The PDK used here is IHP SG13G2 with a modified .lib file: the timing, capacitance and power values were changed, while the .lef, .gds and wire RC files are unchanged. All results below are for the modified .lib, and differ from what the original PDK gives.

`src/rtl/debug_ctrl_if.sv`:
```
// Bus between the debug controller and its UART, instruction memory and CPU.
interface debug_ctrl_if #(
  parameter int unsigned DATA_LEN   = 8,
  parameter int unsigned SIZE       = 32,
  parameter int unsigned ADDR_WIDTH = 32
) ();

  logic [DATA_LEN-1:0]   i_rx_data;
  logic                  i_rx_done;
  logic                  i_tx_full;
  logic                  o_tx_start;
  logic [DATA_LEN-1:0]   o_tx_data;
  logic                  o_imem_we;
  logic [ADDR_WIDTH-1:0] o_imem_addr;
  logic [SIZE-1:0]       o_imem_data;
  logic [ADDR_WIDTH-1:0] i_pc;
  logic                  i_halt;
  logic                  o_cpu_en;

  // Controller side.
  modport slave (
    input  i_rx_data, i_rx_done, i_tx_full, i_pc, i_halt,
    output o_tx_start, o_tx_data, o_imem_we, o_imem_addr, o_imem_data, o_cpu_en
  );

  // Environment side (UART, memory, CPU).
  modport master (
    output i_rx_data, i_rx_done, i_tx_full, i_pc, i_halt,
    input  o_tx_start, o_tx_data, o_imem_we, o_imem_addr, o_imem_data, o_cpu_en
  );

endinterface

```
`src/rtl/debug_ctrl.sv`:
```
// debug_ctrl: loads a program from UART bytes into instruction memory, then runs or
// single-steps the CPU on byte commands and reports status bytes back over UART.
module debug_ctrl #(
  parameter int unsigned DATA_LEN        = 8,
  parameter int unsigned SIZE            = 32,
  parameter int unsigned ADDR_WIDTH      = 32,
  parameter int unsigned MAX_INSTRUCTION = 64
) (
  input logic         i_clk,
  input logic         i_rst_n,
  debug_ctrl_if.slave bus
);

  localparam int unsigned BytesPerWord = SIZE / DATA_LEN;
  localparam int unsigned ByteCntW     = (BytesPerWord > 1) ? $clog2(BytesPerWord) : 1;
  localparam int unsigned IdxW         = $clog2(MAX_INSTRUCTION + 1);

  localparam logic [DATA_LEN-1:0] CmdLoad     = DATA_LEN'(8'h07);
  localparam logic [DATA_LEN-1:0] CmdRun      = DATA_LEN'(8'h08);
  localparam logic [DATA_LEN-1:0] CmdStepMode = DATA_LEN'(8'h09);
  localparam logic [DATA_LEN-1:0] CmdStep     = DATA_LEN'(8'h0A);
  localparam logic [DATA_LEN-1:0] StatHalt    = DATA_LEN'(8'hFF);

  typedef enum logic [2:0] {StLoad, StIdle, StRun, StStepWait, StStep, StDone} state_e;

  state_e                   state_q;
  logic [IdxW-1:0]          idx_q;
  logic [ByteCntW-1:0]      bcnt_q;
  logic [SIZE-DATA_LEN-1:0] asm_q;     // bytes received so far, newest at the top
  logic                     we_q;
  logic [ADDR_WIDTH-1:0]    addr_q;
  logic [SIZE-1:0]          data_q;
  logic                     cpu_en_q;
  logic                     cnt_req_q; // load finished; send the count a cycle after the write
  logic                     pend_vld_q;
  logic [DATA_LEN-1:0]      pend_data_q;

  logic [SIZE-1:0]          load_word;
  logic                     last_byte;
  logic                     last_idx;
  logic                     load_cmd;
  logic                     req_vld;
  logic [DATA_LEN-1:0]      req_data;
  logic                     unused_pc;

  assign unused_pc = ^bus.i_pc[ADDR_WIDTH-1:DATA_LEN];

  // Decode of the incoming byte against the load context.
  always_comb begin
    load_word = {bus.i_rx_data, asm_q};
    last_byte = (bcnt_q == ByteCntW'(BytesPerWord - 1));
    last_idx  = (idx_q == IdxW'(MAX_INSTRUCTION - 1));
    load_cmd  = bus.i_rx_done && (bus.i_rx_data == CmdLoad);
  end

  // Sequencer: loading, command decode, CPU enable and memory write strobe.
  always_ff @(posedge i_clk or negedge i_rst_n) begin
    if (!i_rst_n) begin
      state_q   <= StLoad;
      idx_q     <= '0;
      bcnt_q    <= '0;
      asm_q     <= '0;
      we_q      <= 1'b0;
      addr_q    <= '0;
      data_q    <= '0;
      cpu_en_q  <= 1'b0;
      cnt_req_q <= 1'b0;
    end else begin
      we_q      <= 1'b0;
      cnt_req_q <= 1'b0;
      unique case (state_q)
        StLoad: begin
          if (bus.i_rx_done) begin
            asm_q <= {bus.i_rx_data, asm_q[SIZE-DATA_LEN-1:DATA_LEN]};
            if (last_byte) begin
              we_q   <= 1'b1;
              addr_q <= ADDR_WIDTH'(idx_q) << 2;
              data_q <= load_word;
              idx_q  <= idx_q + IdxW'(1);
              bcnt_q <= '0;
              if (load_word == '0 || last_idx) begin
                state_q   <= StIdle;
                cnt_req_q <= 1'b1;
              end
            end else begin
              bcnt_q <= bcnt_q + ByteCntW'(1);
            end
          end
        end
        StIdle: begin
          if (bus.i_rx_done) begin
            if (bus.i_rx_data == CmdRun) begin
              state_q  <= StRun;
              cpu_en_q <= 1'b1;
            end else if (bus.i_rx_data == CmdStepMode) begin
              state_q <= StStepWait;
            end else if (bus.i_rx_data == CmdLoad) begin
              state_q <= StLoad;
              idx_q   <= '0;
              bcnt_q  <= '0;
            end
          end
        end
        StRun: begin
          if (load_cmd) begin
            state_q  <= StLoad;
            cpu_en_q <= 1'b0;
            idx_q    <= '0;
            bcnt_q   <= '0;
          end else if (bus.i_halt) begin
            state_q  <= StDone;
            cpu_en_q <= 1'b0;
          end
        end
        StStepWait: begin
          if (bus.i_rx_done && bus.i_rx_data == CmdStep) begin
            state_q  <= StStep;
            cpu_en_q <= 1'b1;
          end else if (load_cmd) begin
            state_q <= StLoad;
            idx_q   <= '0;
            bcnt_q  <= '0;
          end
        end
        StStep: begin
          // First cycle is the enabled clock; second cycle reports the outcome.
          if (cpu_en_q) begin
            cpu_en_q <= 1'b0;
          end else begin
            state_q <= bus.i_halt ? StDone : StStepWait;
          end
        end
        StDone: begin
          if (load_cmd) begin
            state_q <= StLoad;
            idx_q   <= '0;
            bcnt_q  <= '0;
          end
        end
        default: state_q <= StLoad;
      endcase
    end
  end

  // Status byte to queue this cycle, if any.
  always_comb begin
    req_vld  = 1'b0;
    req_data = '0;
    if (cnt_req_q) begin
      req_vld  = 1'b1;
      req_data = DATA_LEN'(idx_q);
    end else if (state_q == StRun && bus.i_halt && !load_cmd) begin
      req_vld  = 1'b1;
      req_data = StatHalt;
    end else if (state_q == StStep && !cpu_en_q) begin
      req_vld  = 1'b1;
      req_data = bus.i_halt ? StatHalt : bus.i_pc[DATA_LEN-1:0];
    end
  end

  // One-entry transmit holding register; a newer status byte replaces an unsent one.
  always_ff @(posedge i_clk or negedge i_rst_n) begin
    if (!i_rst_n) begin
      pend_vld_q  <= 1'b0;
      pend_data_q <= '0;
    end else if (req_vld) begin
      pend_vld_q  <= 1'b1;
      pend_data_q <= req_data;
    end else if (bus.o_tx_start) begin
      pend_vld_q <= 1'b0;
    end
  end

  assign bus.o_tx_start  = pend_vld_q && !bus.i_tx_full;
  assign bus.o_tx_data   = pend_data_q;
  assign bus.o_imem_we   = we_q;
  assign bus.o_imem_addr = addr_q;
  assign bus.o_imem_data = data_q;
  assign bus.o_cpu_en    = cpu_en_q;

endmodule

```
`src/flat_wrapper.sv`:
```
// flat-port wrapper written by rule: the top's interface ports become plain ports
module debug_ctrl_flat 
#(
  parameter int unsigned DATA_LEN        = 8,
  parameter int unsigned SIZE            = 32,
  parameter int unsigned ADDR_WIDTH      = 32,
  parameter int unsigned MAX_INSTRUCTION = 64
)
  (i_clk, i_rst_n, bus_i_rx_data, bus_i_rx_done, bus_i_tx_full, bus_i_pc, bus_i_halt, bus_o_tx_start, bus_o_tx_data, bus_o_imem_we, bus_o_imem_addr, bus_o_imem_data, bus_o_cpu_en);
  debug_ctrl_if #(.DATA_LEN(DATA_LEN), .SIZE(SIZE), .ADDR_WIDTH(ADDR_WIDTH)) bus_i ();
  input logic i_clk;
  input logic i_rst_n;
  input wire logic [$bits(bus_i.i_rx_data)-1:0] bus_i_rx_data;
  input wire logic [$bits(bus_i.i_rx_done)-1:0] bus_i_rx_done;
  input wire logic [$bits(bus_i.i_tx_full)-1:0] bus_i_tx_full;
  input wire logic [$bits(bus_i.i_pc)-1:0] bus_i_pc;
  input wire logic [$bits(bus_i.i_halt)-1:0] bus_i_halt;
  output wire logic [$bits(bus_i.o_tx_start)-1:0] bus_o_tx_start;
  output wire logic [$bits(bus_i.o_tx_data)-1:0] bus_o_tx_data;
  output wire logic [$bits(bus_i.o_imem_we)-1:0] bus_o_imem_we;
  output wire logic [$bits(bus_i.o_imem_addr)-1:0] bus_o_imem_addr;
  output wire logic [$bits(bus_i.o_imem_data)-1:0] bus_o_imem_data;
  output wire logic [$bits(bus_i.o_cpu_en)-1:0] bus_o_cpu_en;
  assign bus_i.i_rx_data = bus_i_rx_data;
  assign bus_i.i_rx_done = bus_i_rx_done;
  assign bus_i.i_tx_full = bus_i_tx_full;
  assign bus_i.i_pc = bus_i_pc;
  assign bus_i.i_halt = bus_i_halt;
  assign bus_o_tx_start = bus_i.o_tx_start;
  assign bus_o_tx_data = bus_i.o_tx_data;
  assign bus_o_imem_we = bus_i.o_imem_we;
  assign bus_o_imem_addr = bus_i.o_imem_addr;
  assign bus_o_imem_data = bus_i.o_imem_data;
  assign bus_o_cpu_en = bus_i.o_cpu_en;
  debug_ctrl #(.DATA_LEN(DATA_LEN), .SIZE(SIZE), .ADDR_WIDTH(ADDR_WIDTH), .MAX_INSTRUCTION(MAX_INSTRUCTION)) u_core (.i_clk(i_clk), .i_rst_n(i_rst_n), .bus(bus_i));
endmodule
```
`config.mk`:
```
export PLATFORM = ihp-sg13g2
export DESIGN_NAME = debug_ctrl_flat
export DESIGN_NICKNAME = d
export VERILOG_FILES = /design/src/rtl/debug_ctrl_if.sv /design/src/rtl/debug_ctrl.sv /design/src/flat_wrapper.sv
export SDC_FILE = /design/constraint.sdc
export NUM_CORES = 1
export LEC_CHECK = 0
export ABC_AREA = 0
export BUFFER_PORTS_ARGS = -buffer_cell sg13g2_buf_4
export CAP_MARGIN = 30
export CORE_MARGIN = 24
export CORE_UTILIZATION = 57
export CTS_CLUSTER_SIZE = 6
export DETAILED_ROUTE_END_ITERATION = 10
export HOLD_SLACK_MARGIN = 0.1
export LIB_FILES = /design/modified/sg13g2_stdcell_typ_1p20V_25C.lib
export PLACE_DENSITY = 0.95
export SLEW_MARGIN = 20
export SYNTH_ARGS = -nofsm -noshare
export SYNTH_HDL_FRONTEND = slang
export SYNTH_SLANG_ARGS = --single-unit
```
`constraint.sdc`:
```
create_clock -name i_clk -period 3.3 [get_ports i_clk]
set_input_delay 0.165 -clock i_clk [delete_from_list [all_inputs] [get_ports i_clk]]
set_output_delay 0.165 -clock i_clk [all_outputs]
set_load 0.05 [all_outputs]
```
`ihp-sg13g2_excerpts/config.mk`:
```
# Excerpt of ihp-sg13g2/config.mk
# A value set with ?= is a default, which the design's own settings replace.
export DONT_USE_CELLS += \
sg13g2_lgcp_1 \
sg13g2_sighold \
sg13g2_slgcp_1 \
sg13g2_dfrbp_2
export MIN_ROUTING_LAYER    ?= Metal2
export MAX_ROUTING_LAYER    ?= Metal5
```
`ihp-sg13g2_excerpts/tech.lef`:
```
# Excerpt of ihp-sg13g2/lef/sg13g2_tech.lef
LAYER Metal2
  TYPE ROUTING ;
  DIRECTION VERTICAL ;
  PITCH 0.48 ;
  WIDTH 0.20 ;
END Metal2
LAYER Metal3
  TYPE ROUTING ;
  DIRECTION HORIZONTAL ;
  PITCH 0.42 ;
  WIDTH 0.20 ;
END Metal3
LAYER Metal4
  TYPE ROUTING ;
  DIRECTION VERTICAL ;
  PITCH 0.48 ;
  WIDTH 0.20 ;
END Metal4
LAYER Metal5
  TYPE ROUTING ;
  DIRECTION HORIZONTAL ;
  PITCH 0.42 ;
  WIDTH 0.20 ;
END Metal5
# Excerpt of ihp-sg13g2/lef/sg13g2_stdcell.lef
SITE CoreSite
  CLASS CORE ;
  SIZE 0.48 BY 3.78 ;
END CoreSite
```
`ihp-sg13g2_excerpts/setRC.tcl`:
```
# Excerpt of ihp-sg13g2/setRC.tcl
# kohm/um and pF/um, for estimates until the routed wires are extracted.
set_layer_rc -layer Metal2 -resistance 2.53519E-03 -capacitance 1.69121E-04
set_layer_rc -layer Metal3 -resistance 1.54329E-03 -capacitance 1.82832E-04
set_layer_rc -layer Metal4 -resistance 6.31424E-04 -capacitance 1.66454E-04
set_layer_rc -layer Metal5 -resistance 6.84051E-04 -capacitance 8.57431E-05
set_wire_rc -signal -resistance 2.07259E-03 -capacitance 1.73072E-04
set_wire_rc -clock -resistance 2.48603E-03 -capacitance 1.44812E-04
```
`ihp-sg13g2_excerpts/modified/cells.lib`:
```
/* modified .lib: these are not the original PDK's values */
/* Excerpt of the modified library that the flow read. Cells: for some kinds of gate, the type with
   the most instances after synthesis (run 1). Some cells of the worst setup path after layout (run
   1) are included. Delay tables are given for some arcs of that path, cut to the rows and columns
   near its slews and loads. The other tables are samples, cut to their first index points.
   Everything else is left out. */
/* /design/modified/sg13g2_stdcell_typ_1p20V_25C.lib (modified) */
library (sg13g2_stdcell_typ_1p20V_25C) {
  delay_model : table_lookup;
  capacitive_load_unit (1,pf);
  leakage_power_unit : "1pW";
  time_unit : "1ns";
  voltage_unit : "1V";
  nom_voltage : 1.2;
  power_lut_template (POWER_7x7ds1) {
    variable_1 : input_transition_time;
    variable_2 : total_output_net_capacitance;
  }
  lu_table_template (TIMING_DELAY_7x7ds1) {
    variable_1 : input_net_transition;
    variable_2 : total_output_net_capacitance;
  }
  power_lut_template (passive_POWER_7x1ds1) {
    variable_1 : input_transition_time;
  }
  cell (sg13g2_a21oi_1) {
    area : 9.072;
    cell_leakage_power : 133.938;
    pin (Y) {
      direction : "output";
      function : "!((A1*A2)+B1)";
      timing () {
        related_pin : "A1";
        timing_sense : negative_unate;
        timing_type : combinational;
        cell_rise (TIMING_DELAY_7x7ds1) {
          index_1 ("0.0186, 0.0966, 0.174");
          index_2 ("0.001, 0.0234");
          values ( \
            "0.0487866, 0.185851", \
            "0.0755537, 0.219608", \
            "0.0902061, 0.24799" \
          );
        }
      }
    }
    pin (A1) {
      direction : "input";
      capacitance : 0.002381;
    }
    pin (A2) {
      direction : "input";
      capacitance : 0.0024091;
    }
    pin (B1) {
      direction : "input";
      capacitance : 0.00227385;
    }
  }
  cell (sg13g2_and2_1) {
    area : 9.072;
    cell_leakage_power : 125.225;
    pin (X) {
      direction : "output";
      function : "(A*B)";
      timing () {
        related_pin : "A";
        timing_sense : positive_unate;
        timing_type : combinational;
        cell_rise (TIMING_DELAY_7x7ds1) {
          index_1 ("0.0186, 0.0966");
          index_2 ("0.001, 0.0234");
          values ( \
            "0.0590048, 0.120223", \
            "0.0876536, 0.149738" \
          );
        }
      }
    }
    pin (A) {
      direction : "input";
      capacitance : 0.0019832;
    }
    pin (B) {
      direction : "input";
      capacitance : 0.00197817;
    }
  }
  cell (sg13g2_buf_1) {
    area : 7.2576;
    cell_leakage_power : 91.5631;
    pin (X) {
      direction : "output";
      function : "A";
      timing () {
        related_pin : "A";
        timing_sense : positive_unate;
        timing_type : combinational;
        cell_rise (TIMING_DELAY_7x7ds1) {
          index_1 ("0.0186, 0.0966, 0.174");
          index_2 ("0.001, 0.0234, 0.039");
          values ( \
            "0.0591441, 0.137225, 0.18908", \
            "0.0987394, 0.177581, 0.229521", \
            "0.123508, 0.203227, 0.255068" \
          );
        }
      }
    }
    pin (A) {
      direction : "input";
      capacitance : 0.00199178;
    }
  }
  cell (sg13g2_dfrbpq_1) {
    area : 48.9888;
    cell_leakage_power : 367.572;
    pin (Q) {
      direction : "output";
      function : "IQ";
      timing () {
        related_pin : "CLK";
        timing_sense : non_unate;
        timing_type : rising_edge;
        cell_fall (TIMING_DELAY_7x7ds1) {
          index_1 ("0.0186, 0.0966, 0.174");
          index_2 ("0.0234, 0.039");
          values ( \
            "0.250942, 0.292477", \
            "0.296224, 0.337924", \
            "0.326528, 0.368183" \
          );
        }
      }
    }
    pin (CLK) {
      direction : "input";
      capacitance : 0.00196647;
      internal_power () {
        rise_power (passive_POWER_7x1ds1) {
          index_1 ("0.0186, 0.0966");
          values ( \
            "0.0106049, 0.0102341" \
          );
        }
      }
    }
    pin (D) {
      direction : "input";
      capacitance : 0.00100793;
    }
    pin (RESET_B) {
      direction : "input";
      capacitance : 0.00361153;
    }
    ff (IQ,IQN) {
      clear : "RESET_B'";
      clocked_on : "CLK";
      next_state : "D";
    }
  }
  cell (sg13g2_inv_1) {
    area : 5.4432;
    cell_leakage_power : 62.3732;
    pin (Y) {
      direction : "output";
      function : "!(A)";
      timing () {
        related_pin : "A";
        timing_sense : negative_unate;
        timing_type : combinational;
        cell_rise (TIMING_DELAY_7x7ds1) {
          index_1 ("0.3294, 0.6408, 1.263, 2.5074");
          index_2 ("0.001, 0.0234, 0.039");
          values ( \
            "0.0731255, 0.253574, 0.328933", \
            "0.0898694, 0.34354, 0.445142", \
            "0.107691, 0.459565, 0.605503", \
            "0.12266, 0.603686, 0.810098" \
          );
        }
      }
    }
    pin (A) {
      direction : "input";
      capacitance : 0.00223661;
    }
  }
  cell (sg13g2_mux2_1) {
    area : 18.144;
    cell_leakage_power : 234.022;
    pin (X) {
      direction : "output";
      function : "(!S*A0)+(S*A1)";
      timing () {
        related_pin : "A0";
        timing_sense : positive_unate;
        timing_type : combinational;
        cell_rise (TIMING_DELAY_7x7ds1) {
          index_1 ("0.0186, 0.0966, 0.174");
          index_2 ("0.001, 0.0234, 0.039");
          values ( \
            "0.0940926, 0.1782, 0.231068", \
            "0.136389, 0.220893, 0.273875", \
            "0.165171, 0.250739, 0.303891" \
          );
        }
      }
      internal_power () {
        related_pin : "S";
        rise_power (POWER_7x7ds1) {
          index_1 ("0.0186, 0.0966");
          index_2 ("0.001, 0.0234");
          values ( \
            "0.0115275, 0.0120109", \
            "0.0114115, 0.0118703" \
          );
        }
      }
    }
    pin (A0) {
      direction : "input";
      capacitance : 0.00280836;
    }
    pin (A1) {
      direction : "input";
      capacitance : 0.00291346;
    }
    pin (S) {
      direction : "input";
      capacitance : 0.00510081;
    }
  }
  cell (sg13g2_nand2_1) {
    area : 7.2576;
    cell_leakage_power : 78.8082;
    pin (Y) {
      direction : "output";
      function : "!(A*B)";
    }
    pin (A) {
      direction : "input";
      capacitance : 0.0023376;
    }
    pin (B) {
      direction : "input";
      capacitance : 0.00241228;
    }
  }
  cell (sg13g2_nand4_1) {
    area : 10.8864;
    pin (Y) {
      direction : "output";
      function : "!(A*B*C*D)";
      timing () {
        related_pin : "D";
        timing_sense : negative_unate;
        timing_type : combinational;
        cell_fall (TIMING_DELAY_7x7ds1) {
          index_1 ("0.3294, 0.6408");
          index_2 ("0.039, 0.0648, 0.108");
          values ( \
            "0.701628, 1, 1.49555", \
            "0.814097, 1.12527, 1.62736" \
          );
        }
      }
    }
    pin (A) {
      direction : "input";
      capacitance : 0.00232553;
    }
    pin (B) {
      direction : "input";
      capacitance : 0.00243838;
    }
    pin (C) {
      direction : "input";
      capacitance : 0.00245355;
    }
    pin (D) {
      direction : "input";
      capacitance : 0.00242947;
    }
  }
  cell (sg13g2_nor2_1) {
    area : 7.2576;
    cell_leakage_power : 63.8511;
    pin (Y) {
      direction : "output";
      function : "!(A+B)";
      timing () {
        related_pin : "B";
        timing_sense : negative_unate;
        timing_type : combinational;
        cell_rise (TIMING_DELAY_7x7ds1) {
          index_1 ("0.0186, 0.0966, 0.174");
          index_2 ("0.0234, 0.039, 0.0648");
          values ( \
            "0.261899, 0.402444, 0.633645", \
            "0.316973, 0.457674, 0.689766", \
            "0.36886, 0.511569, 0.743551" \
          );
        }
      }
    }
    pin (A) {
      direction : "input";
      capacitance : 0.00301027;
    }
    pin (B) {
      direction : "input";
      capacitance : 0.00288987;
    }
  }
  cell (sg13g2_o21ai_1) {
    area : 9.072;
    cell_leakage_power : 130.439;
    pin (Y) {
      direction : "output";
      function : "!((A1+A2)*B1)";
      timing () {
        related_pin : "A2";
        timing_sense : negative_unate;
        timing_type : combinational;
        cell_rise (TIMING_DELAY_7x7ds1) {
          index_1 ("0.0966, 0.174");
          index_2 ("0.001, 0.0234");
          values ( \
            "0.107235, 0.30743", \
            "0.132421, 0.34989" \
          );
        }
      }
      internal_power () {
        related_pin : "B1";
        rise_power (POWER_7x7ds1) {
          index_1 ("0.0186, 0.0966, 0.174");
          index_2 ("0.001, 0.0234");
          values ( \
            "0.00167436, 0.0021821", \
            "0.00152273, 0.00194875", \
            "0.00166932, 0.00180573" \
          );
        }
      }
    }
    pin (A1) {
      direction : "input";
      capacitance : 0.0032704;
    }
    pin (A2) {
      direction : "input";
      capacitance : 0.00324038;
    }
    pin (B1) {
      direction : "input";
      capacitance : 0.00311334;
    }
  }
  cell (sg13g2_or2_1) {
    area : 9.072;
    cell_leakage_power : 83.8734;
    pin (X) {
      direction : "output";
      function : "(A+B)";
      timing () {
        related_pin : "B";
        timing_sense : positive_unate;
        timing_type : combinational;
        cell_fall (TIMING_DELAY_7x7ds1) {
          index_1 ("0.0186, 0.0966, 0.174, 0.3294");
          index_2 ("0.001, 0.0234");
          values ( \
            "0.139346, 0.244288", \
            "0.191123, 0.297466", \
            "0.227845, 0.336642", \
            "0.281413, 0.395102" \
          );
        }
      }
    }
    pin (A) {
      direction : "input";
      capacitance : 0.00212313;
    }
    pin (B) {
      direction : "input";
      capacitance : 0.00197552;
    }
  }
  cell (sg13g2_tielo) {
    area : 7.2576;
    cell_leakage_power : 35.8658;
    pin (L_LO) {
      direction : "output";
      function : "0";
    }
  }
}
```
Results with the modified .lib:
== Use of the excerpt's cells after synthesis (run 1) ==
{| class="wikitable"
|+ Instances and area
! cell !! count !! area (sq um)
|-
| dfrbpq_1 || 87 || 4,262.0
|-
| mux2_1 || 60 || 1,088.6
|-
| buf_1 || 35 || 254.0
|-
| o21ai_1 || 34 || 308.4
|-
| nand2_1 || 18 || 130.6
|-
| nor2_1 || 16 || 116.1
|-
| nand4_1 || 10 || 108.9
|-
| or2_1 || 10 || 90.7
|-
| a21oi_1 || 8 || 72.6
|-
| inv_1 || 7 || 38.1
|-
| and2_1 || 5 || 45.4
|-
| tielo || 1 || 7.3
|-
| other types (16) || 56 || 633.0
|-
| total || 347 || 7,155.8
|}

== Worst setup path after layout (run 1), arc by arc ==
With extracted wires. A load is pins plus wire; the timer also models wire resistance, so a delay can differ from the table's value at that load.

* Kind: register to register
* Clock arrival at the launching flip-flop: 0.3797 ns

{| class="wikitable"
|+ Arc by arc
! cell !! pins !! transitions !! wire delay to the input (ns) !! input transition (ns) !! output load (pF) !! arc delay (ns) !! output arrival (ns)
|-
| dfrbpq_1 || CLK->Q || rise->fall || 0.0000 || 0.0387 || 0.0368 || 0.2979 || 0.6776
|-
| or2_1 || B->X || fall->fall || 0.0007 || 0.1415 || 0.0162 || 0.2854 || 0.9638
|-
| nor2_1 || B->Y || fall->rise || 0.0001 || 0.1103 || 0.0341 || 0.4230 || 1.3868
|-
| nand4_1 || D->Y || rise->fall || 0.0004 || 0.4558 || 0.0501 || 0.8771 || 2.2643
|-
| inv_1 || A->Y || fall->rise || 0.0007 || 0.8407 || 0.0260 || 0.3998 || 2.6648
|-
| nand2_1 || B->Y || rise->fall || 0.0004 || 0.3257 || 0.0112 || 0.2367 || 2.9019
|-
| o21ai_1 || A2->Y || fall->rise || 0.0001 || 0.1628 || 0.0021 || 0.1395 || 3.0415
|}

* Arrival time: 3.0415 ns
* Data required time: 3.5186 ns
* Slack: 0.4770 ns

Results with the modified .lib:
==> results of run 1 <==
## cells by family after synthesis
logic type             share of synthesized area [%]
AO/OA/AOI/OAI                                  7.173
buffers and inverters                          4.691
flip-flops                                     59.56
multiplexers                                   15.77
other                                         0.1014
AND/OR/NAND/NOR                                12.70
## flip-flops by register name (all words and copies together), names as in the netlist
name	count
u_core.asm_q	24
u_core.bcnt_q	2
u_core.bus.o_cpu_en	1
u_core.bus.o_imem_addr	7
u_core.bus.o_imem_data	32
u_core.bus.o_imem_we	1
u_core.bus.o_tx_data	8
u_core.cnt_req_q	1
u_core.idx_q	7
u_core.pend_vld_q	1
u_core.state_q	3
## tightest hold or removal path: cells and delay by family
kind | cells | cell delay, ns
AOI/OAI and AO/OA | 2 | 0.13
buffers and inverters | 1 | 0.07
and+or+nand+nor | 1 | 0.17
## final cells by class
type | instances | area, um^2
Sequential cell | 87 | 4262
Fill cell | 437 | 2876
Multi-Input combinational cell | 214 | 2551
Timing Repair Buffer | 115 | 1471
Clock buffer | 26 | 457.2
Tie cell | 25 | 181.4
Inverter | 7 | 38.10
## routing by layer
| metal | GRT usage (%) | share of wire [%] | vias to the layer above |
|---|---|---|---|
| Metal5 | 0 | 0.12 | - |
| Metal4 | 0.7832 | 6.7 | 2 |
| Metal3 | 11.58 | 41 | 151 |
| Metal2 | 21.98 | 52 | 1434 |
| Metal1 | - | - | 1499 |
## Yosys cell counts
cell type	number	share of area [%]
nand2_1	18	1.8
or4_1	1	0.20
nor4_1	7	1.1
o21ai_1	34	4.3
a21o_1	5	0.89
buf_1	35	3.5
or2_1	10	1.3
a221oi_1	1	0.20
nand4_1	10	1.5
a21oi_1	8	1.0
nor4_2	1	0.30
nor2_1	16	1.6
nand2b_1	5	0.63
inv_1	7	0.53
tielo	1	0.10
mux2_1	60	15
dfrbpq_1	87	60
a22oi_1	5	0.76
and2_1	5	0.63
nor2_2	1	0.15
mux2_2	2	0.56
nor3_2	1	0.23
nand3_1	11	1.4
and3_1	2	0.35
nor2b_1	5	0.63
nor3_1	4	0.51
nand3b_1	2	0.35
buf_4	3	0.61
## path summary, 6_finish.rpt
path	endpoint	depth (start not counted)	startpoint	slack, ns
worst max-delay path	u_core.idx_q[1]	6	u_core.state_q[0]	0.48
worst min-delay path	u_core.bus.o_tx_data[2]	4	bus_i_pc[2]	0.20
worst max register to register	u_core.idx_q[1]	6	u_core.state_q[0]	0.48
worst min register to register	u_core.bus.o_imem_data[13]	1	u_core.bus.o_imem_data[13]	0.39
max in group asynchronous	u_core.bus.o_tx_data[5]	6	i_rst_n	1.84
min in group asynchronous	u_core.bus.o_imem_data[29]	2	i_rst_n	0.45
## timing repair
| action | in CTS | in global routing |
|---|---|---|
| setup buffers | 0 | 0 |
| hold buffers | 12 | 0 |
| hold endpoints to repair | 24 | 0 |
## report_power, final
part / switching (mW) / internal (mW)
registers: 0.226 / 1.89
logic: 0.634 / 0.572
clock network: 0.226 / 0.392
total: 1.09 / 2.85
==> run metrics, run 1 <==
outcome=complete, but fails checks; failing checks=max-fanout violations; Inst Count DP=436; IO Port Bufs=70; Placeable Area=~0.012 mm^2; Slowest-stage cell, CP=nand4_1; I/O pins=120; Max Clk Rate=354.2 MHz; Final nets=512; Place WS=0.6836 ns; CTS Buf Count=17; Worst-Skew Late Latency=around 0.38 ns; min Tclk post-route=~2.8 ns; syn_area_per_cell=20.62 um^2; WL Metal2=approximately 8000 um; routed vias/inst=roughly 6.5; DRC errors left=0; first-pass GRT wire length=approximately 24,000 um; max_cap viols=0; Via Count=3,086; RSZ-0062 raised after global routing=no; well tap count=0; Final ANT Viol Nets=0; Crit path max-delay family=simple AND/OR/NAND/NOR gates; Worst EP required=~3.5 ns; Core Rows=28; worst hold-check path type=in -> reg; Placement Cell Area=0.008308 mm^2; RePlAce Congestion=0.5383; total grt overflow=0; CP Class=reg -> reg; Yosys cell types=28; Fin. Hold Viols=0; number of global-route vias before repair=3,115; Initial Util=around 60%; crit-path max FO=8; antenna violations before repair=0; overall routing resource usage=between 8 and 9%; Chip Width=approximately 160 um; crit-path cells=or2_1 -> nor2_1 -> nand4_1 -> inv_1 -> nand2_1 -> o21ai_1; Cell Pwr Density=439.3 mW/mm^2; Cells after Synth=347; Die Footprint=0.02561 mm^2; Seq/Total Area, Yosys=59.56%; final instance area=0.008961 mm^2; final cell count without fillers=around 470; Mapped Area=0.007156 mm^2; DR WL/cell=32.53 um; Starting DRT DRC Count=roughly 330; max-fanout violation count=1; clk slew on worst S/H paths=approximately 0.04 ns; #FFs+latches synth=87; # setup viols final=0; final hold slack=0.2012 ns; DRT Pass-1 Iters=4; die height=between 150 and 200 um; clk root buf=buf_4; most common cell after layout, fill and taps aside=dfrbpq_1; Worst-Margin Slew=0.8407 ns; Slew Limit Fails=0; CP bufs+invs=1; largest net degree at the start of global routing=17; period utilization=roughly 86%; H-Tree Depth=4; setup ws final=0.4770 ns; share of layout cells above drive strength 1=~20%; most frequent cells in the layout=dfrbpq_1 (87), buf_4 (71), mux2_1 (60), buf_1 (39), o21ai_1 (34); Routed Metal3 length=6371 um; Worst VDD drop=0.007785 V; Resized cells post-CTS=0; CTS tree=built; fin util=75.71%; Setup crit end kind=flip-flop; Arr. time, crit path=between 3 and 4 ns; Max-Slew Margin vs Limit=66.47%; wire length on Metal4=1032 um; # diodes=0; Layout Skew=0.006285 ns; Pleak=~190 nW; Area Growth Syn to Fin=25.23%; Largest stage delay, worst path=between 0.8 and 0.9 ns; Ys Warns=1; Worst Setup Start Kind=flip-flop; Total Routed Length=about 15,000 um; setup tns final=0 ns; clock tree buffer depth=2; CTS sink cnt=87; total power=3.936 mW; Detail Placement HPWL=10,950 um
Note: power is estimated with default switching activity, not from simulation.
==> inputs of run 2 (changes only) <==
--- a/config.mk
+++ b/config.mk
@@ -9,12 +9,12 @@
 export BUFFER_PORTS_ARGS = -buffer_cell sg13g2_buf_4
 export CAP_MARGIN = 30
 export CORE_MARGIN = 24
-export CORE_UTILIZATION = 57
+export CORE_UTILIZATION = 40
 export CTS_CLUSTER_SIZE = 6
 export DETAILED_ROUTE_END_ITERATION = 10
 export HOLD_SLACK_MARGIN = 0.1
 export LIB_FILES = /design/modified/sg13g2_stdcell_typ_1p20V_25C.lib
-export PLACE_DENSITY = 0.95
+export PLACE_DENSITY = 0.75
 export SLEW_MARGIN = 20
 export SYNTH_ARGS = -nofsm -noshare
 export SYNTH_HDL_FRONTEND = slang
Results with the modified .lib:
==> run metrics, run 2 (synthesized netlist as in run 1, its figures left out) <==
clock tree buffer depth=2 (unchanged); outcome=complete, but fails checks; I/O pins=120 (unchanged); most common cell after layout, fill and taps aside=dfrbpq_1; # setup viols final=0 (unchanged); CTS tree=built; well tap count=0 (unchanged); CP Class=reg -> reg; DR WL/cell=28.11 um (-14%); sw frac=26.52% (-1.0 points); # fillers=927 (+110%); Placeable Area=0.01715 mm^2 (+45%); RePlAce Congestion=0.5495 (+2.1%); total power=3.872 mW (-1.6%); largest net degree at the start of global routing=17 (unchanged); Inst Count DP=433 (-0.69%); CTS sink cnt=87 (unchanged); setup ws final=0.9580 ns (+0.4810 ns); Worst Setup Start Kind=flip-flop; Initial Util=41.73% (-19 points); Net Switching=1.027 mW (-5.4%); min Tclk post-route=2.342 ns (-0.4810 ns); Die Footprint=0.03303 mm^2 (+29%); Worst VDD drop=0.003660 V (-53%); DRC errors left=0 (unchanged); worst hold-check path type=in -> reg; overall routing resource usage=5.466% (-2.8 points); most frequent cells in the layout=dfrbpq_1 (87), buf_4 (71), mux2_1 (60), buf_1 (38), o21ai_1 (34); Arr. time, crit path=2.58 ns (-0.46 ns); H-Tree Depth=4 (unchanged); failing checks=max-fanout violations; Worst-Skew Late Latency=0.38 ns (about the same); antenna violations before repair=0 (unchanged); setup tns final=0 ns (unchanged); Worst EP required=3.53 ns (about the same); Starting DRT DRC Count=143 (-57%); die height=181.8 um (+14%); Setup crit end kind=flip-flop; clk slew on worst S/H paths=0.04 ns (about the same); fin util=51.93% (-24 points); Worst-Margin Slew=0.5629 ns (-0.2777 ns); Area Growth Syn to Fin=24.44%; CTS Buf Count=17 (unchanged); Fin. Hold Viols=0 (unchanged); Place WS=0.9617 ns (+0.2781 ns); crit-path max FO=8 (unchanged); Cell Pwr Density=434.8 mW/mm^2 (-1.0%); routed vias/inst=5.962 (-8.4%); Internal Power=2.845 mW (-0.23%); Max-Slew Margin vs Limit=77.55% (+11 points); Slew Limit Fails=0 (unchanged); Chip Width=181.8 um (+14%); Post-CTS Setup Inserts=0 (unchanged); DRT Pass-1 Iters=4 (unchanged); Via Count=2,802 (-9.2%); Final ANT Viol Nets=0 (unchanged); Comb pwr share=30.1% (-0.5 points); Core Rows=34 (+21%); share of layout cells above drive strength 1=19.79% (-0.25 points); # diodes=0 (unchanged); Layout Skew=0.005561 ns (-0.0007236 ns); max_cap viols=0 (unchanged); total grt overflow=0 (unchanged); Flop pwr share=53.9% (+0.2 points); Clock Power Share=15.9% (+0.2 points); max reg flops=32 (unchanged); first-pass GRT wire length=20,610 um (-13%); max-fanout violation count=1 (unchanged); Max Clk Rate=427.0 MHz (+21%); final cell count without fillers=470 (-0.84%); clk root buf=buf_4; Final nets=508 (-0.78%); Detail Placement HPWL=10,420 um (-4.8%); Total Routed Length=13,210 um (-14%); RSZ-0062 raised after global routing=no; number of global-route vias before repair=3,044 (-2.3%); IO Port Bufs=70 (unchanged); period utilization=70.97% (-15 points); Pleak=385.6 nW (+110%); Resized cells post-CTS=0 (unchanged); hold-fix buffers at CTS=11 (-1)
==> run 2: worst paths after layout <==
check / start / endpoint / slack, ns / cells past startpoint
setup / recovery: u_core.state_q[0] / u_core.bus.o_imem_data[5] / 0.96 / 7
hold / removal: bus_i_pc[2] / u_core.bus.o_tx_data[2] / 0.18 / 4
setup reg to reg: u_core.state_q[0] / u_core.bus.o_imem_data[5] / 0.96 / 7
hold reg to reg: u_core.bus.o_imem_addr[2] / u_core.bus.o_imem_addr[2] / 0.37 / 2
max in group asynchronous: i_rst_n / u_core.bus.o_imem_addr[3] / 2.36 / 5
min in group asynchronous: i_rst_n / u_core.bus.o_imem_data[29] / 0.21 / 2
==> run 2: routing by layer <==
metal / up-vias / global-route usage (%) / wire (um)
Metal5: - / 0 / 0
Metal4: 0 / 0 / 131
Metal3: 36 / 9.146 / 6254
Metal2: 1277 / 13.13 / 6829
Metal1: 1489 / - / -
==> run 2: worst max-delay path, cell delays in order (launching register included) <==
cell and delay (ns):
dfrbpq_1 0.30, or2_1 0.27, nor2_1 0.37, nand4_1 0.32, buf_1 0.25, buf_2 0.22, buf_1 0.25, mux2_1 0.22
==> run 2: layout make-up <==
class | instances | area [um^2] | share of cell area, %
timing repair buffer | 111 | 1415 | 15.89
inverter | 7 | 38.10 | 0.4279
clock buffer | 26 | 457.2 | 5.134
sequential | 87 | 4262 | 47.86
multi-input combinational | 214 | 2551 | 28.65
tie | 25 | 181.4 | 2.037
==> run 2: per-stage QoR <==
| step | cell area [um^2] | hold slack (ns) |
|---|---|---|
| 4_1_cts | 8905 | 0.1680 |
| 6_report | 8905 | 0.1825 |
| 3_3_place_gp | 8268 | 0.3619 |
| 3_5_place_dp | 8268 | 0.3582 |
| 2_1_floorplan | 7330 | 0.2814 |
| 5_1_grt | 8905 | 0.1585 |
==> run 2: power groups by stage <==
stage	registers [mW]	clock network [mW]	logic [mW]
2_1_floorplan	2.39	0	0.473
3_3_place_gp	2.11	0	1.16
3_5_place_dp	2.11	0	1.17
4_1_cts	2.10	0.631	1.18
5_1_grt	2.14	0.670	1.24
6_report	2.09	0.617	1.17
==> inputs of run 3 (changes only) <==
--- a/config.mk
+++ b/config.mk
@@ -14,7 +14,7 @@
 export DETAILED_ROUTE_END_ITERATION = 10
 export HOLD_SLACK_MARGIN = 0.1
 export LIB_FILES = /design/modified/sg13g2_stdcell_typ_1p20V_25C.lib
-export PLACE_DENSITY = 0.75
+export PLACE_DENSITY = 0.78
 export SLEW_MARGIN = 20
 export SYNTH_ARGS = -nofsm -noshare
 export SYNTH_HDL_FRONTEND = slang
==> constraint.sdc (replaced) <==
create_clock -name i_clk -period 2.1 [get_ports i_clk]
set_input_delay 0.105 -clock i_clk [delete_from_list [all_inputs] [get_ports i_clk]]
set_output_delay 0.105 -clock i_clk [all_outputs]
set_load 0.05 [all_outputs]
Results with the modified .lib:
==> run metrics, run 3 (synthesized netlist as in run 1, its figures left out) <==
Max Clk Rate=~540 MHz; clock tree buffer depth=2 (unchanged); H-Tree Depth=4 (unchanged); Final nets=517 (+1.8%); largest net degree at the start of global routing=17 (unchanged); overall routing resource usage=5.899% (+0.43 points); hold depth=4 (unchanged); total power=6.143 mW (+59%); I/O pins=120 (unchanged); Max-Slew Margin vs Limit=85.43% (+7.9 points); Total Routed Length=14,110 um (+6.8%); Area Growth Syn to Fin=25.96%; area of the multi-input gates=0.002551 mm^2 (unchanged); clk slew on worst S/H paths=0.04 ns (about the same); Via Count=2,975 (+6.2%); Post-CTS Setup Inserts=0 (unchanged); Arr. time, crit path=2.10 ns (-0.48 ns); max reg flops=32 (unchanged); hold-fix buffers at CTS=12 (+1); Fin. Hold Viols=0 (unchanged); RSZ-0062 raised after global routing=no; number of global-route vias before repair=3,159 (+3.8%); crit-path max FO=8 (unchanged); CP Class=in -> reg; period utilization=between 80% and 90%; crit path launch=bus_i_rx_data[6]; Worst-Skew Late Latency=0.38 ns (about the same); total grt overflow=0 (unchanged); DRC errors left=0 (unchanged); Worst-Margin Slew=0.3653 ns (-0.1976 ns); DR WL/cell=29.46 um (+4.8%); Slew Limit Fails=0 (unchanged); Cell Pwr Density=681.5 mW/mm^2 (+57%); Chip Width=181.8 um (unchanged); max_cap viols=0 (unchanged); Starting DRT DRC Count=228 (+59%); Resized cells post-CTS=0 (unchanged); min-delay src=bus_i_pc[2]; # diodes=0 (unchanged); Detail Placement HPWL=11,000 um (+5.5%); antenna violations before repair=0 (unchanged); Placeable Area=0.01715 mm^2 (unchanged); # setup viols final=0 (unchanged); DRT Pass-1 Iters=4 (unchanged); most common cell after layout, fill and taps aside=dfrbpq_1; setup tns final=0 ns (unchanged); Worst Setup Start Kind=input pin; Worst R2R Path Depth=6 (-1); min Tclk post-route=1.864 ns; first-pass GRT wire length=22,080 um (+7.1%); Die Footprint=0.03303 mm^2 (unchanged); share of layout cells above drive strength 1=20.04% (+0.25 points); # fillers=924 (-0.32%); Reg-to-Reg Start=u_core.state_q[1]; clk root buf=buf_4; FF/Latch Area=0.004262 mm^2 (unchanged); CTS tree=built; outcome=complete, but fails checks; most frequent cells in the layout=dfrbpq_1 (87), buf_4 (71), mux2_1 (60), buf_1 (43), o21ai_1 (34); Worst VDD drop=0.01226 V (+240%); Core Rows=34 (unchanged); Worst EP required=2.33 ns (-1.20 ns); Initial Util=41.73% (unchanged); RePlAce Congestion=0.5323 (-3.1%); CTS Buf Count=17 (unchanged); failing checks=max-fanout violations; worst hold-check path type=in -> reg; die height=181.8 um (unchanged); CTS sink cnt=87 (unchanged); Pleak=382.7 nW (-0.77%); well tap count=0 (unchanged); max-fanout violation count=1 (unchanged); Layout Skew=0.006739 ns (+0.001178 ns); IO Port Bufs=70 (unchanged); routed vias/inst=6.211 (+4.2%); Setup crit end kind=flip-flop; Final ANT Viol Nets=0 (unchanged)
## run 3: layout make-up
class	instances	area share, %
tie	25	2.013
sequential	87	47.28
clock buffer	26	5.072
timing repair buffer	120	16.91
multi-input combinational	214	28.30
inverter	7	0.4227
## run 3: per-stage QoR
| stage | utilization [%] | hold slack, ns | setup slack [ns] | cells | area (um^2) |
|---|---|---|---|---|---|
| 5_1_grt | 52.56 | 0.1131 | 0.06888 | 479 | 9014 |
| 2_1_floorplan | - | 0.2214 | 0.4573 | 371 | 7330 |
| 4_1_cts | 52.56 | 0.1092 | 0.2359 | 479 | 9014 |
| 6_report | 52.56 | 0.1215 | 0.2356 | 479 | 9014 |
| 3_5_place_dp | 48.75 | 0.3554 | 0.2723 | 441 | 8361 |
| 3_3_place_gp | 48.75 | 0.3562 | 0.3165 | 441 | 8361 |
## run 3: critical path: stages
cell and delay (ns):
dlygate4sd3_1 0.43, buf_4 0.10, nor4_2 0.30, buf_1 0.22, nand4_1 0.27, a21oi_1 0.21, nor2_2 0.21, o21ai_1 0.16
o21ai_1 0.09
## run 3: routing by layer
layer | global-route usage, % | wire length [um] | up-vias
Metal5 | 0 | 11 | -
Metal4 | 0.08065 | 480 | 6
Metal3 | 9.542 | 6391 | 93
Metal2 | 14.52 | 7230 | 1365
Metal1 | - | - | 1511
## run 3: power breakdown
group | internal (mW) | switching, mW
logic | 0.908 | 0.978
clock network | 0.617 | 0.355
registers | 2.96 | 0.319
total | 4.49 | 1.65
## run 3: path summary, 6_finish.rpt
check                                             endpoint  slack [ns]
worst max-delay path               u_core.bus.o_tx_data[5]        0.24
worst min-delay path               u_core.bus.o_tx_data[2]        0.12
worst max register to register  u_core.bus.o_imem_data[15]        0.24
worst min register to register   u_core.bus.o_imem_data[0]        0.39
max in group asynchronous        u_core.bus.o_imem_addr[2]        1.00
min in group asynchronous        u_core.bus.o_imem_data[5]        0.42
